[src/rtl/fios_res_collector.sv]
// fios_res_collector: gathers the word-serial FIOS Montgomery result (LSW first),
// performs the final conditional subtraction of p on the fly with a word-serial
// borrow chain, and presents the reduced s*17-bit result on a valid/ready port.
module fios_res_collector #(
    parameter int unsigned s         = 8,
    parameter bit          FINAL_SUB = 1'b1
) (
    input  logic              clock_i,
    input  logic              reset_i,
    input  logic              res_valid_i,
    input  logic [16:0]       res_i,
    input  logic [s*17-1:0]   p_i,
    output logic [s*17-1:0]   result_o,
    output logic              result_valid_o,
    input  logic              result_ready_i,
    output logic              busy_o,
    output logic              overflow_o
);

    localparam int unsigned W     = 17;
    localparam int unsigned RW    = s * W;
    localparam int unsigned IDX_W = (s > 1) ? $clog2(s) : 1;

    typedef enum logic {
        ST_COLLECT = 1'b0,
        ST_DONE    = 1'b1
    } state_t;

    state_t             r_state;
    logic [IDX_W-1:0]   r_idx;
    logic               r_borrow;
    logic [RW-1:0]      r_raw;
    logic [RW-1:0]      r_sub;

    logic [W-1:0]       w_p_word;
    logic               w_borrow_in;
    logic [W:0]         w_diff;
    logic               w_last;
    logic               w_accept;
    logic [RW-1:0]      w_raw_next;
    logic [RW-1:0]      w_sub_next;

    // One borrow-chain step: current word minus the matching modulus word.
    always_comb begin
        w_p_word    = p_i[r_idx*W +: W];
        w_borrow_in = (r_idx == '0) ? 1'b0 : r_borrow;
        w_diff      = {1'b0, res_i} - {1'b0, w_p_word} - {{W{1'b0}}, w_borrow_in};
        w_last      = (r_idx == IDX_W'(s - 1));
        // A word is taken while collecting, or in DONE when the handshake frees the slot.
        w_accept    = res_valid_i && ((r_state == ST_COLLECT) || result_ready_i);
    end

    // Raw and subtracted images with the current word merged in.
    always_comb begin
        w_raw_next                 = r_raw;
        w_raw_next[r_idx*W +: W]   = res_i;
        w_sub_next                 = r_sub;
        w_sub_next[r_idx*W +: W]   = w_diff[W-1:0];
    end

    // Collection FSM, result register, handshake and sticky overflow flag.
    always_ff @(posedge clock_i) begin
        if (reset_i) begin
            r_state        <= ST_COLLECT;
            r_idx          <= '0;
            r_borrow       <= 1'b0;
            result_o       <= '0;
            result_valid_o <= 1'b0;
            overflow_o     <= 1'b0;
        end else begin
            if (r_state == ST_DONE) begin
                if (result_ready_i) begin
                    r_state        <= ST_COLLECT;
                    result_valid_o <= 1'b0;
                end else if (res_valid_i) begin
                    overflow_o <= 1'b1;
                end
            end
            if (w_accept) begin
                r_raw    <= w_raw_next;
                r_sub    <= w_sub_next;
                r_borrow <= w_diff[W];
                if (w_last) begin
                    r_idx          <= '0;
                    r_state        <= ST_DONE;
                    result_valid_o <= 1'b1;
                    // No final borrow means raw >= p, so the subtracted image is the answer.
                    result_o       <= (FINAL_SUB && !w_diff[W]) ? w_sub_next : w_raw_next;
                end else begin
                    r_idx <= r_idx + IDX_W'(1);
                end
            end
        end
    end

    // Busy while a partial result is held.
    assign busy_o = (r_state == ST_COLLECT) && (r_idx != '0);

endmodule

[config.mk]
export PLATFORM = ihp-sg13g2
export DESIGN_NAME = fios_res_collector
export DESIGN_NICKNAME = d
export VERILOG_FILES = /design/src/rtl/fios_res_collector.sv
export SDC_FILE = /design/constraint.sdc
export NUM_CORES = 1
export LEC_CHECK = 0
export BUFFER_PORTS_ARGS = -buffer_cell sg13g2_buf_2
export CAP_MARGIN = 10
export CELL_PAD_IN_SITES_DETAIL_PLACEMENT = 1
export CELL_PAD_IN_SITES_GLOBAL_PLACEMENT = 1
export CORE_MARGIN = 20
export CORE_UTILIZATION = 49
export DETAILED_ROUTE_END_ITERATION = 8
export PLACE_DENSITY_LB_ADDON = 0.12
export SYNTH_ARGS = -nofsm -noshare
export SYNTH_HDL_FRONTEND = slang
export SYNTH_SLANG_ARGS = --single-unit
export TNS_END_PERCENT = 50
[constraint.sdc]
create_clock -name clock_i -period 5.1 [get_ports clock_i]
set_input_delay 1.02 -clock clock_i [delete_from_list [all_inputs] [get_ports clock_i]]
set_output_delay 1.02 -clock clock_i [all_outputs]
set_load 0.01 [all_outputs]
# Word level (Yosys, flattened, before mapping)
# Cells that the tools add are included.
# Widths: inputs -> output; s select.
word_totals:
  register_bits: 415
  latchBits: 0
  ram_bits: 0
  romBits: 0
  inputBits: 157
  out_inout_bits: 139
  wordCells: 42
  memories: 0
op_classes:
  n_addsub: 4
  multipliers: 1
  div: 0
  order_cmp: 0
  n_eq_ne: 1
  shift: 4
  n_mux: 13
  bitwise_logic: 3
  reduce_logical: 8
op_table:
  columns: ["cell", "count"]
  rows:
  - ["$bwmux 136", 2]
  - ["$shiftx 17x34->136", 2]
  - ["$mux 136", 1]
  - ["$shift 17x34->136 const A", 1]
  - ["$shiftx 136x9->17", 1]
  - ["$neg 8->34", 1]
  - ["$sub 17x17->18", 1]
  - ["$sub 18x1->18", 1]
  - ["$mux 1", 9]
  - ["$mul 3x5->8 const B", 1]
  - ["$reduce_and 2->1", 2]
  - ["$add 3x1->3 const B", 1]
  - ["$eq 3x3->1 const B", 1]
  - ["$logic_not 3->1", 1]
  - ["$mux 3", 1]
  - ["$not 1->1", 3]
  - ["$reduce_and 3->1", 1]
  - ["$reduce_bool 3->1", 1]
  - ["$logic_and 1x1->1", 2]
  - ["$logic_or 1x1->1", 1]

# Longest topological paths before layout
# Gate-level depths: netlist (run 1).
logic_depth:
  ltp_word: 7
  ltp_mapped: 22
  mapped_depth_nobuf: 13

# Worst setup path before layout (run 1)
# OpenSTA, ideal clock, no wires.
synth_path:
  path_type: "input to register"
  start: "input port p_i[61]"
  end: "register result_o[115]"
  setup_time_ns: 0.118
  arrival_ns: 3.000
  required_time_ns: 4.982
  setup_slack_ns: 1.981
  path_stages: 19
  path_buffers: 6
  cell_sequence: "mux4_1 > mux2_1 > buf_2 > and2_1 > buf_4 > nand2b_1 > buf_4 > a21o_1 > a221oi_1 > nand2_1 > a22oi_1 > buf_2 > a221oi_1 > nor4_2 > buf_8 > buf_16 > mux2_1 > a22oi_1 > inv_1"
synth_between:
  elab_chain_cells: 6
synth_rtl:
  columns: ["item", "line", "text"]
  rows:
  - ["start, declared", "12", "input logic [s*17-1:0] p_i,"]
  - ["$shiftx 136x9->17 *", "45", "w_p_word = p_i[r_idx*W +: W];"]
  - ["$sub 17x17->18 *", "47", "w_diff = {1'b0, res_i} - {1'b0, w_p_word} - {{W{1'b0}}, w_borrow_in};"]
  - ["$sub 18x1->18 *", "47", null]
  - ["$shiftx 17x34->136", "58", "w_sub_next[r_idx*W +: W] = w_diff[W-1:0];"]
  - ["$bwmux 136", "58", null]
  - ["$mux 136 *", "88", "result_o <= (FINAL_SUB && !w_diff[W]) ? w_sub_next : w_raw_next;"]
  - ["end signal, assigned", "88", null]
  - ["end, declared", "13", "output logic [s*17-1:0] result_o,"]
# Every way passes the cells marked *; elsewhere a longest branch is shown, timed or not.
# A chain may end at the register's enable or synchronous reset.

# Worst setup path after layout (run 1)
layout_path:
  start: "register r_idx[1]"
  end: "register result_o[9]"
layout_between:
  elab_chain_cells: 7
  elab_cells_between_ends: 15
  classes_between: "add/sub (3); mul (1); eq/ne (1); shift (4); mux (4); reduce/logical (2)"
layout_rtl:
  columns: ["item", "line", "text"]
  rows:
  - ["start, declared", "30", "logic [IDX_W-1:0] r_idx;"]
  - ["start signal, assigned", "90", "r_idx <= r_idx + IDX_W'(1);"]
  - ["$mul 3x5->8", "45, 56, 58", null]
  - ["$shiftx 136x9->17", "45", null]
  - ["$sub 17x17->18", "47", null]
  - ["$sub 18x1->18", "47", null]
  - ["$shiftx 17x34->136", "58", null]
  - ["$bwmux 136", "58", null]
  - ["$mux 136", "88", null]
# Parallel ways exist; a longest one is shown, timed or not.

==> results of run 1 <==
==> layer usage <==
layer	wire [µm]	track usage	vias up
Metal1	-	-	8048
Metal2	45660	0.2935	7488
Metal3	40470	0.2009	291
Metal4	2122	0.003785	0
Metal5	0	0	-
==> worst register-to-register path: stages (launching register included) <==
cell and delay [ns]:
dfrbpq_1 0.31, buf_4 0.21, buf_2 0.19, buf_1 0.30, buf_1 0.23, nor3_1 0.08
o21ai_1 0.26, a21oi_1 0.19, nor2_1 0.22, nand3_1 0.13, and4_1 0.13, o21ai_1 0.25
a221oi_1 0.21, nor4_2 0.38, buf_1 0.24, buf_1 0.17, buf_1 0.18, buf_1 0.17
nand3_1 0.13, nand3_1 0.08
==> power groups by stage <==
stage / Clock (mW) / Sequential [mW] / Combinational (mW)
after floorplan: 0 / 4.78 / 0.815
after global placement: 0 / 4.86 / 1.04
after detailed placement: 0 / 4.87 / 1.09
after CTS: 2.36 / 4.83 / 1.10
after global routing: 2.46 / 4.86 / 1.22
final: 2.36 / 4.83 / 1.11
==> final cells by class <==
class / instances / area, µm² / area share
flip-flops and latches: 381 / 18660 / 0.4551
inverters: 28 / 154.2 / 0.003760
multi-input cells: 1319 / 12780 / 0.3116
tie cells: 381 / 2765 / 0.06742
clock buffers: 58 / 2413 / 0.05883
repair buffers: 509 / 4240 / 0.1034
==> registers in the layout, indices dropped and copies added (netlist names) <==
signal and flops:
overflow_o 1, r_borrow 1, r_idx 3, r_raw 119
r_state 1, r_sub 119, result_o 136, result_valid_o 1
==> through the flow <==
| stage | hold slack [ns] | cell area (µm²) | worst slack [ns] | utilization |
|---|---|---|---|---|
| floorplan | 0.2621 | 36660 | 1.981 | - |
| global placement | 0.2716 | 38600 | 1.169 | 0.5720 |
| detailed placement | 0.2773 | 38600 | 1.004 | 0.5720 |
| CTS | 0.2853 | 41020 | 0.9504 | 0.6078 |
| global route | 0.2940 | 41020 | 0.5825 | 0.6078 |
| finish | 0.2810 | 41020 | 0.8980 | 0.6078 |
==> cell usage in the layout, fill, tap and decap left out, types with 2 or more instances in the layout <==
cell type | synthesis | layout
dfrbpq_1 | 381 | 381
tiehi | 1 | 381
nand2_1 | 379 | 379
nand3_1 | 362 | 362
buf_2 | 12 | 297
o21ai_1 | 255 | 255
buf_1 | 142 | 211
nor2_1 | 58 | 58
mux2_1 | 49 | 49
buf_16 | 8 | 48
xnor2_1 | 33 | 33
a21oi_1 | 32 | 32
inv_1 | 27 | 27
mux4_1 | 23 | 23
and2_1 | 18 | 18
nand2b_1 | 13 | 13
a21o_1 | 13 | 13
a221oi_1 | 13 | 13
a22oi_1 | 12 | 12
buf_8 | 22 | 10
nor2b_1 | 9 | 9
or2_1 | 8 | 8
nor3_1 | 8 | 8
xor2_1 | 7 | 7
nor4_2 | 4 | 4
or3_1 | 4 | 4
nand4_1 | 4 | 4
nand2b_2 | 3 | 3
nor4_1 | 3 | 3
a21oi_2 | 2 | 2
and4_1 | 2 | 2
==> cell families (layout without fill, tap and decap cells) <==
group	Yosys count	after routing	synth area share
flops	381	381	0.5506
mux	72	72	0.05207
other cells	1	381	0.0002141
buf+inv	231	595	0.07230
xor+xnor	40	40	0.01713
simple gates	880	880	0.2158
compound gates	327	327	0.09193
==> final timing paths <==
check / end / slack, ns / cells after the start
worst min-delay path: r_sub[72] / 0.28 / 2
worst max-delay path: result_o[9] / 0.90 / 19
worst max register to register: result_o[9] / 0.90 / 19
worst min register to register: r_sub[72] / 0.28 / 2
==> impl_metrics.ini, run 1 <==
[setup_path]
startpoint_type = register
crit_path_max_incr_delay_ns = 0.38
worst_ep_arrival_time_ns = 4.40
slowest_stage = nor4_2
cp_max_fo = 8
critPathLaunch = r_idx[1]
worstPathRequired_ns = 5.30
end_kind = register
cpMostUsedCell = buf_1
crit_buf_inv = 8
cp_top_family = buffers and inverters
critical_path_class = reg2reg
r2r-start = r_idx[1]
cp_cell_sequence = buf_4 -> buf_2 -> buf_1 -> buf_1 -> nor3_1 -> o21ai_1 -> a21oi_1 -> nor2_1 -> nand3_1 -> and4_1 -> o21ai_1 -> a221oi_1 -> nor4_2 -> buf_1 -> buf_1 -> buf_1 -> buf_1 -> nand3_1 -> nand3_1

[clock_tree]
post-cts-setup-buffer-count = 0
clock_path_buffers = 3
ctsResizeCount = 0
cts_hold_buf = 0
cts_num_sinks = 381
cts-root-buf = buf_8
cts_tree = built
clk_pin_slew_ns = 0.03
insertion_delay_ns = 0.33
numCtsBuffers = 57
htreeDepth = 3

[pwr]
power.density_nw_per_um2 = 202.4
p_leak_nw = 1634
clkPwrFrac = 0.284
power.share.switching = 0.2179
switching_power_mw = 1.809
p_int_mw = 6.490
seq_power_share = 0.582
vdd_drop_max_mv = 3.316
total_power_mw = 8.301
combPwrFrac = 0.133

[yosys]
yosysTopAreaCell = dfrbpq_1
yosys_warnings = 1
ys.flop_type = dfrbpq_1
ys_seq_area_frac = 0.5506
netlist_area_um2 = 33900
synth_most_common_cell = dfrbpq_1
synth_seq_cells = 381
yosys.area.top_type_share = 0.5506
yosys-top-cells-area = dfrbpq_1, nand3_1, nand2_1
synth_cell_type_count = 38
syn-instance-count = 1932
syn_avg_cell_area_um2 = 17.55
synth_common_cells = dfrbpq_1, nand2_1, nand3_1

[floorplan]
core_um2 = 67490
num_tap_cells = 0
die_h_um = 303.0
io_pins = 296
die_x_um = 303.0
die_area_um2 = 91830
start_util = 0.5023
num_rows = 68

[sta]
setup_violations = 0
hold_violations = 0
clock_skew_ns = 0.009643
clock.fmax_mhz = 238.0
maxSlewViolCount = 0
rsz0062_at_grt = false
relSlewSlack = 0.5222
min_period_over_period = 0.8239
worstMarginPinSlew_ns = 1.198
tns_ns = 0
drv_fanout = 0
fin_crit_ns = 4.202

[global_route]
grt_pass1_vias = 16510
grt_pass1_wl_um = 129400
antenna_found_initial = 0
grt.overflow.total = 0
grt_max_degree = 9
grt.total_usage = 0.1222

[cells_and_area]
diodes = 0
stdcell_count = 2676
drive_above_1_share = 0.1379
fillers = 4397
synthToLayoutAreaGrowth_pct = 20.98
final_nets = 2834

[drt]
vias = 15830
routed_via_density = 5.914
drc_errors = 0
route.detailed.wl_per_inst_um = 32.98
wl_um = 88260
drt-pass1-iter-count = 5
drt_iter0_drc = 852
ant_nets = 0

[status]
outcome = complete, no violations

[place]
placed_cells = 2618
io_buffers = 295
gp_congestion = 0.6459
hpwl_um = 68360

[min_path]
hold_class = reg2reg
hold_start = r_sub[72]

[run]
cap_violations = 0
Power figures use the tool's default switching activity.
==> run 2: changes to the inputs <==
ABC_AREA = 1   (was default)
CORE_UTILIZATION = 46   (was 49)
clock period = 4.3 ns   (was 5.1 ns; I/O delays follow)
==> impl_metrics.ini, run 2 <==
[status]
outcome = complete, no violations

[global_route]
grt_pass1_wl_um = 163500
grt.total_usage = 0.1229
grt_pass1_vias = 21460
antenna_found_initial = 0
grt.overflow.total = 0
grt_max_degree = 9

[floorplan]
io_pins = 296
num_rows = 78
start_util = 0.4663
die_area_um2 = 114600
die_x_um = 338.5
die_h_um = 338.5
core_um2 = 87890
num_tap_cells = 0

[drt]
routed_via_density = 5.874
vias = 21290
ant_nets = 0
dr.max_layer_used = Metal5
route.detailed.wl_per_inst_um = 30.51
drc_errors = 0
dr_wl_metal4_um = 4506
wl_metal3_um = 44080
wl_um = 110600
wl_metal2_um = 61980
drt_iter0_drc = 1118
drt-pass1-iter-count = 5

[clock_tree]
clk_pin_slew_ns = 0.03
ctsResizeCount = 0
cts-root-buf = buf_16
cts_tree = built
numCtsBuffers = 61
cts_hold_buf = 0
htreeDepth = 3
insertion_delay_ns = 0.30
clock_path_buffers = 3
post-cts-setup-buffer-count = 0
cts_num_sinks = 415

[sta]
hold_violations = 0
fin_crit_ns = 3.704
relSlewSlack = 0.4941
clock.fmax_mhz = 269.9
setup_violations = 0
maxSlewViolCount = 0
min_period_over_period = 0.8615
clock_skew_ns = 0.006203
worstMarginPinSlew_ns = 1.269
setup_ws_ns = 0.5956
rsz0062_at_grt = false
tns_ns = 0
drv_fanout = 0

[pwr]
power.density_nw_per_um2 = 234.4
vdd_drop_max_mv = 12.67
p_leak_nw = 2307
total_power_mw = 11.47

[setup_path]
end_kind = register
r2r-start = r_idx[0]
slowest_stage = dfrbpq_1
ff2ff_setup_slack_ns = 0.60
cp_max_fo = 8
crit_path_max_incr_delay_ns = 0.30
worstPathRequired_ns = 4.47
r2r_end = result_o[82]
critical_path_class = reg2reg
worst_ep_arrival_time_ns = 3.88
rr_worst_depth = 26
startpoint_type = register
cpMostUsedCell = buf_1

[yosys]
synth_common_cells = nand2_1, dfrbpq_1, a21oi_1
ys_seq_area_frac = 0.4962
syn-instance-count = 2783
synth_seq_cells = 415
yosys.area.top_type_share = 0.4962
yosys-top-cells-area = dfrbpq_1, nand2_1, a21oi_1
synth_most_common_cell = nand2_1
synth_cell_type_count = 32
syn_avg_cell_area_um2 = 14.72
ys.flop_type = dfrbpq_1
yosysTopAreaCell = dfrbpq_1
yosys_warnings = 1
netlist_area_um2 = 40980

[min_path]
hold_end = result_o[51]
hold_class = reg2reg
min_path_cells = 2
hold_start = result_o[51]

[cells_and_area]
diodes = 0
stdcell_count = 3624
final_nets = 3778
fillers = 6258
layout_common_cells = nand2_1, dfrbpq_1, tiehi
fin_util = 0.5570
layout_commonest_cell = nand2_1
reg_top3 = r_raw (136), r_sub (136), result_o (136)
synthToLayoutAreaGrowth_pct = 19.46
drive_above_1_share = 0.1316

[place]
io_buffers = 295
hpwl_um = 84520
post-place-ws_ns = 0.4728
placed_cells = 3558
gp_congestion = 0.5194

[run]
cap_violations = 0
## run 2: changes by cell type after synthesis, moves of 23 or more
cell / delta
a21oi_1: +316
a22oi_1: +70
dfrbpq_1: +34
inv_1: +143
mux2_1: -48
mux4_1: -23
nand2_1: +147
nand2_2: +91
nand3_1: -224
nor2_1: +265
o21ai_1: +89
## run 2: metal layers
metal   vias to the layer above  GRT usage
Metal1                    10710          -
Metal2                    10050     0.3274
Metal3                      518     0.1776
Metal4                        2   0.002608
Metal5                        -          0
## run 2: through the flow
| stage | hold WS [ns] | instance area, µm² |
|---|---|---|
| after floorplan | 0.2680 | 43980 |
| after global placement | 0.2802 | 46000 |
| after detailed placement | 0.2832 | 46000 |
| after CTS | 0.2915 | 48950 |
| after global routing | 0.3091 | 48950 |
| final | 0.2945 | 48950 |
## run 2: kinds of logic after synthesis
kind of cell,after synthesis,share of synthesized area
simple gates,1144,0.2206
compound gates,780,0.1770
flops,415,0.4962
buf+inv,409,0.09392
xor+xnor,33,0.01169
mux,1,0.0004428
other cells,1,0.0001771
## run 2: worst max path at each step
stage,startpoint,to,slack (ns)
after floorplan,p_i[119],result_o[79],1.50
after global placement,p_i[119],result_o[97],0.59
after detailed placement,p_i[72],result_o[131],0.47
after CTS,r_idx[0],result_o[131],0.53
after global routing,r_idx[0],result_o[131],0.15
final,r_idx[0],result_o[82],0.60
## run 2: power breakdown
part           total, mW  internal [mW]  switching, mW
clock network       3.38           2.20           1.19
registers           6.07           5.86          0.214
logic               2.02          0.615           1.40
total               11.5           8.67           2.80
## run 2: layout make-up
cell class	instances	area, µm²	area share
sequential	415	20330	0.4153
timing repair buffer	592	4846	0.09900
clock inverter	1	5.443	0.0001112
multi-input combinational	1958	16790	0.3430
clock buffer	65	2948	0.06023
inverter	178	1016	0.02076
tie	415	3012	0.06153
## run 2: worst max-delay path: cells and delay by family (launching register included)
family                    cells  cell delay, ns
xor gates and xnor gates      1            0.14
and+or+nand+nor              12            1.06
buffers and inverters        11            1.91
DFF                           1            0.30
AOI/OAI and AO/OA             2            0.16
==> run 3: changes to the inputs <==
CORE_UTILIZATION = 42   (was 46)
clock period = 3.4 ns   (was 4.3 ns; I/O delays follow)
==> impl_metrics.ini, run 3 (synthesis results as in run 2) <==
[status]
outcome = complete, no violations

[clock_tree]
insertion_delay_ns = 0.30
htreeDepth = 3
clock_path_buffers = 3
clk_pin_slew_ns = 0.02
cts-root-buf = buf_16
cts_tree = built
numCtsBuffers = 61
cts_num_sinks = 415

[cells_and_area]
multiInputGateArea_um2 = 16790
fillers = 6808
synthToLayoutAreaGrowth_pct = 20.67
reg_top3 = r_raw (136), r_sub (136), result_o (136)
stdcell_count = 3658
layout_common_cells = nand2_1, tiehi, dfrbpq_1
design_area_um2 = 49450
seq_area_um2 = 20330
drive_above_1_share = 0.1441
final_nets = 3812
layout_commonest_cell = nand2_1
diodes = 0

[floorplan]
die_area_um2 = 124200
core_um2 = 95530
die_h_um = 352.4
die_x_um = 352.4
num_rows = 81
start_util = 0.4290
num_tap_cells = 0
io_pins = 296

[sta]
relSlewSlack = 0.6039
min_period_over_period = 0.9304
setup_violations = 0
hold_violations = 0
clock_skew_ns = 0.006887
worst_hold_slack_ns = 0.2944
drv_fanout = 0
clock.fmax_mhz = 316.1
tns_ns = 0
fin_crit_ns = 3.163
maxSlewViolCount = 0
worstMarginPinSlew_ns = 0.9932

[setup_path]
crit_path_max_incr_delay_ns = 0.29
end_kind = register
worst_ep_arrival_time_ns = 3.34
startpoint_type = register
worstPathRequired_ns = 3.57
slowest_stage = dfrbpq_1
critical_path_class = reg2reg
crit_buf_inv = 6
cpMostUsedCell = nand2_2
cp_max_fo = 8
cp_top_family = simple AND/OR/NAND/NOR gates

[drt]
routed_via_density = 5.734
wl_um = 111600
drt-pass1-iter-count = 4
route.detailed.wl_per_inst_um = 30.50
drt_iter0_drc = 1031
ant_nets = 0
vias = 20980
drc_errors = 0

[min_path]
hold_class = reg2reg

[pwr]
power.density_nw_per_um2 = 295.9
p_leak_nw = 2763
vdd_drop_max_mv = 12.15
total_power_mw = 14.63

[run]
cap_violations = 0

[place]
hpwl_um = 87210
gp_congestion = 0.5053
placed_cells = 3585
dpl_cell_area_um2 = 46420
io_buffers = 295

[global_route]
grt.total_usage = 0.1153
grt_pass1_wl_um = 164000
grt.overflow.total = 0
antenna_found_initial = 0
grt_max_degree = 9
grt_pass1_vias = 21700
-- run 3: report_power, final --
group,internal (mW),switching (mW)
logic,0.861,1.80
registers,7.41,0.270
clock network,2.78,1.52
total,11.0,3.58
-- run 3: cell type report --
cell class,count,area share
Clock buffer,65,0.05962
Tie cell,415,0.06091
Clock inverter,1,0.0001101
Timing Repair Buffer,626,0.1081
Multi-Input combinational cell,1958,0.3396
Sequential cell,415,0.4112
Inverter,178,0.02055
-- run 3: what timing repair did --
item / CTS / global route
resized for setup: 0 / 8
setup buffers: 0 / 7
hold buffers: 0 / 0
endpoints found under the hold margin: 0 / 0
setup endpoints to repair: 0 / 125
-- run 3: worst reg2reg max path, delay by kind of cell (launching register included) --
family          cells  stage delay (ns)
compound gates      1             0.10
flops               1             0.29
xor+xnor            1             0.11
buf+inv             6             0.83
simple gates       21             1.72
-- run 3: metal layers --
metal   wire length [µm]  track usage
Metal5                 0            0
Metal4              3033     0.003611
Metal3             46810       0.1764
Metal2             61720       0.2927
-- run 3: per-stage QoR --
stage	worst slack, ns	util
2_1_floorplan	0.7831	-
3_3_place_gp	0.2138	0.4859
3_5_place_dp	0.1147	0.4859
4_1_cts	0.09090	0.5168
5_1_grt	-0.002020	0.5176
6_report	0.2368	0.5176
-- run 3: final timing paths --
| kind | from | slack (ns) | end | cells past startpoint |
|---|---|---|---|---|
| worst max-delay path | r_idx[1] | 0.24 | result_o[84] | 29 |
| worst min-delay path | result_o[85] | 0.29 | result_o[85] | 2 |
| worst max register to register | r_idx[1] | 0.24 | result_o[84] | 29 |
| worst min register to register | result_o[85] | 0.29 | result_o[85] | 2 |
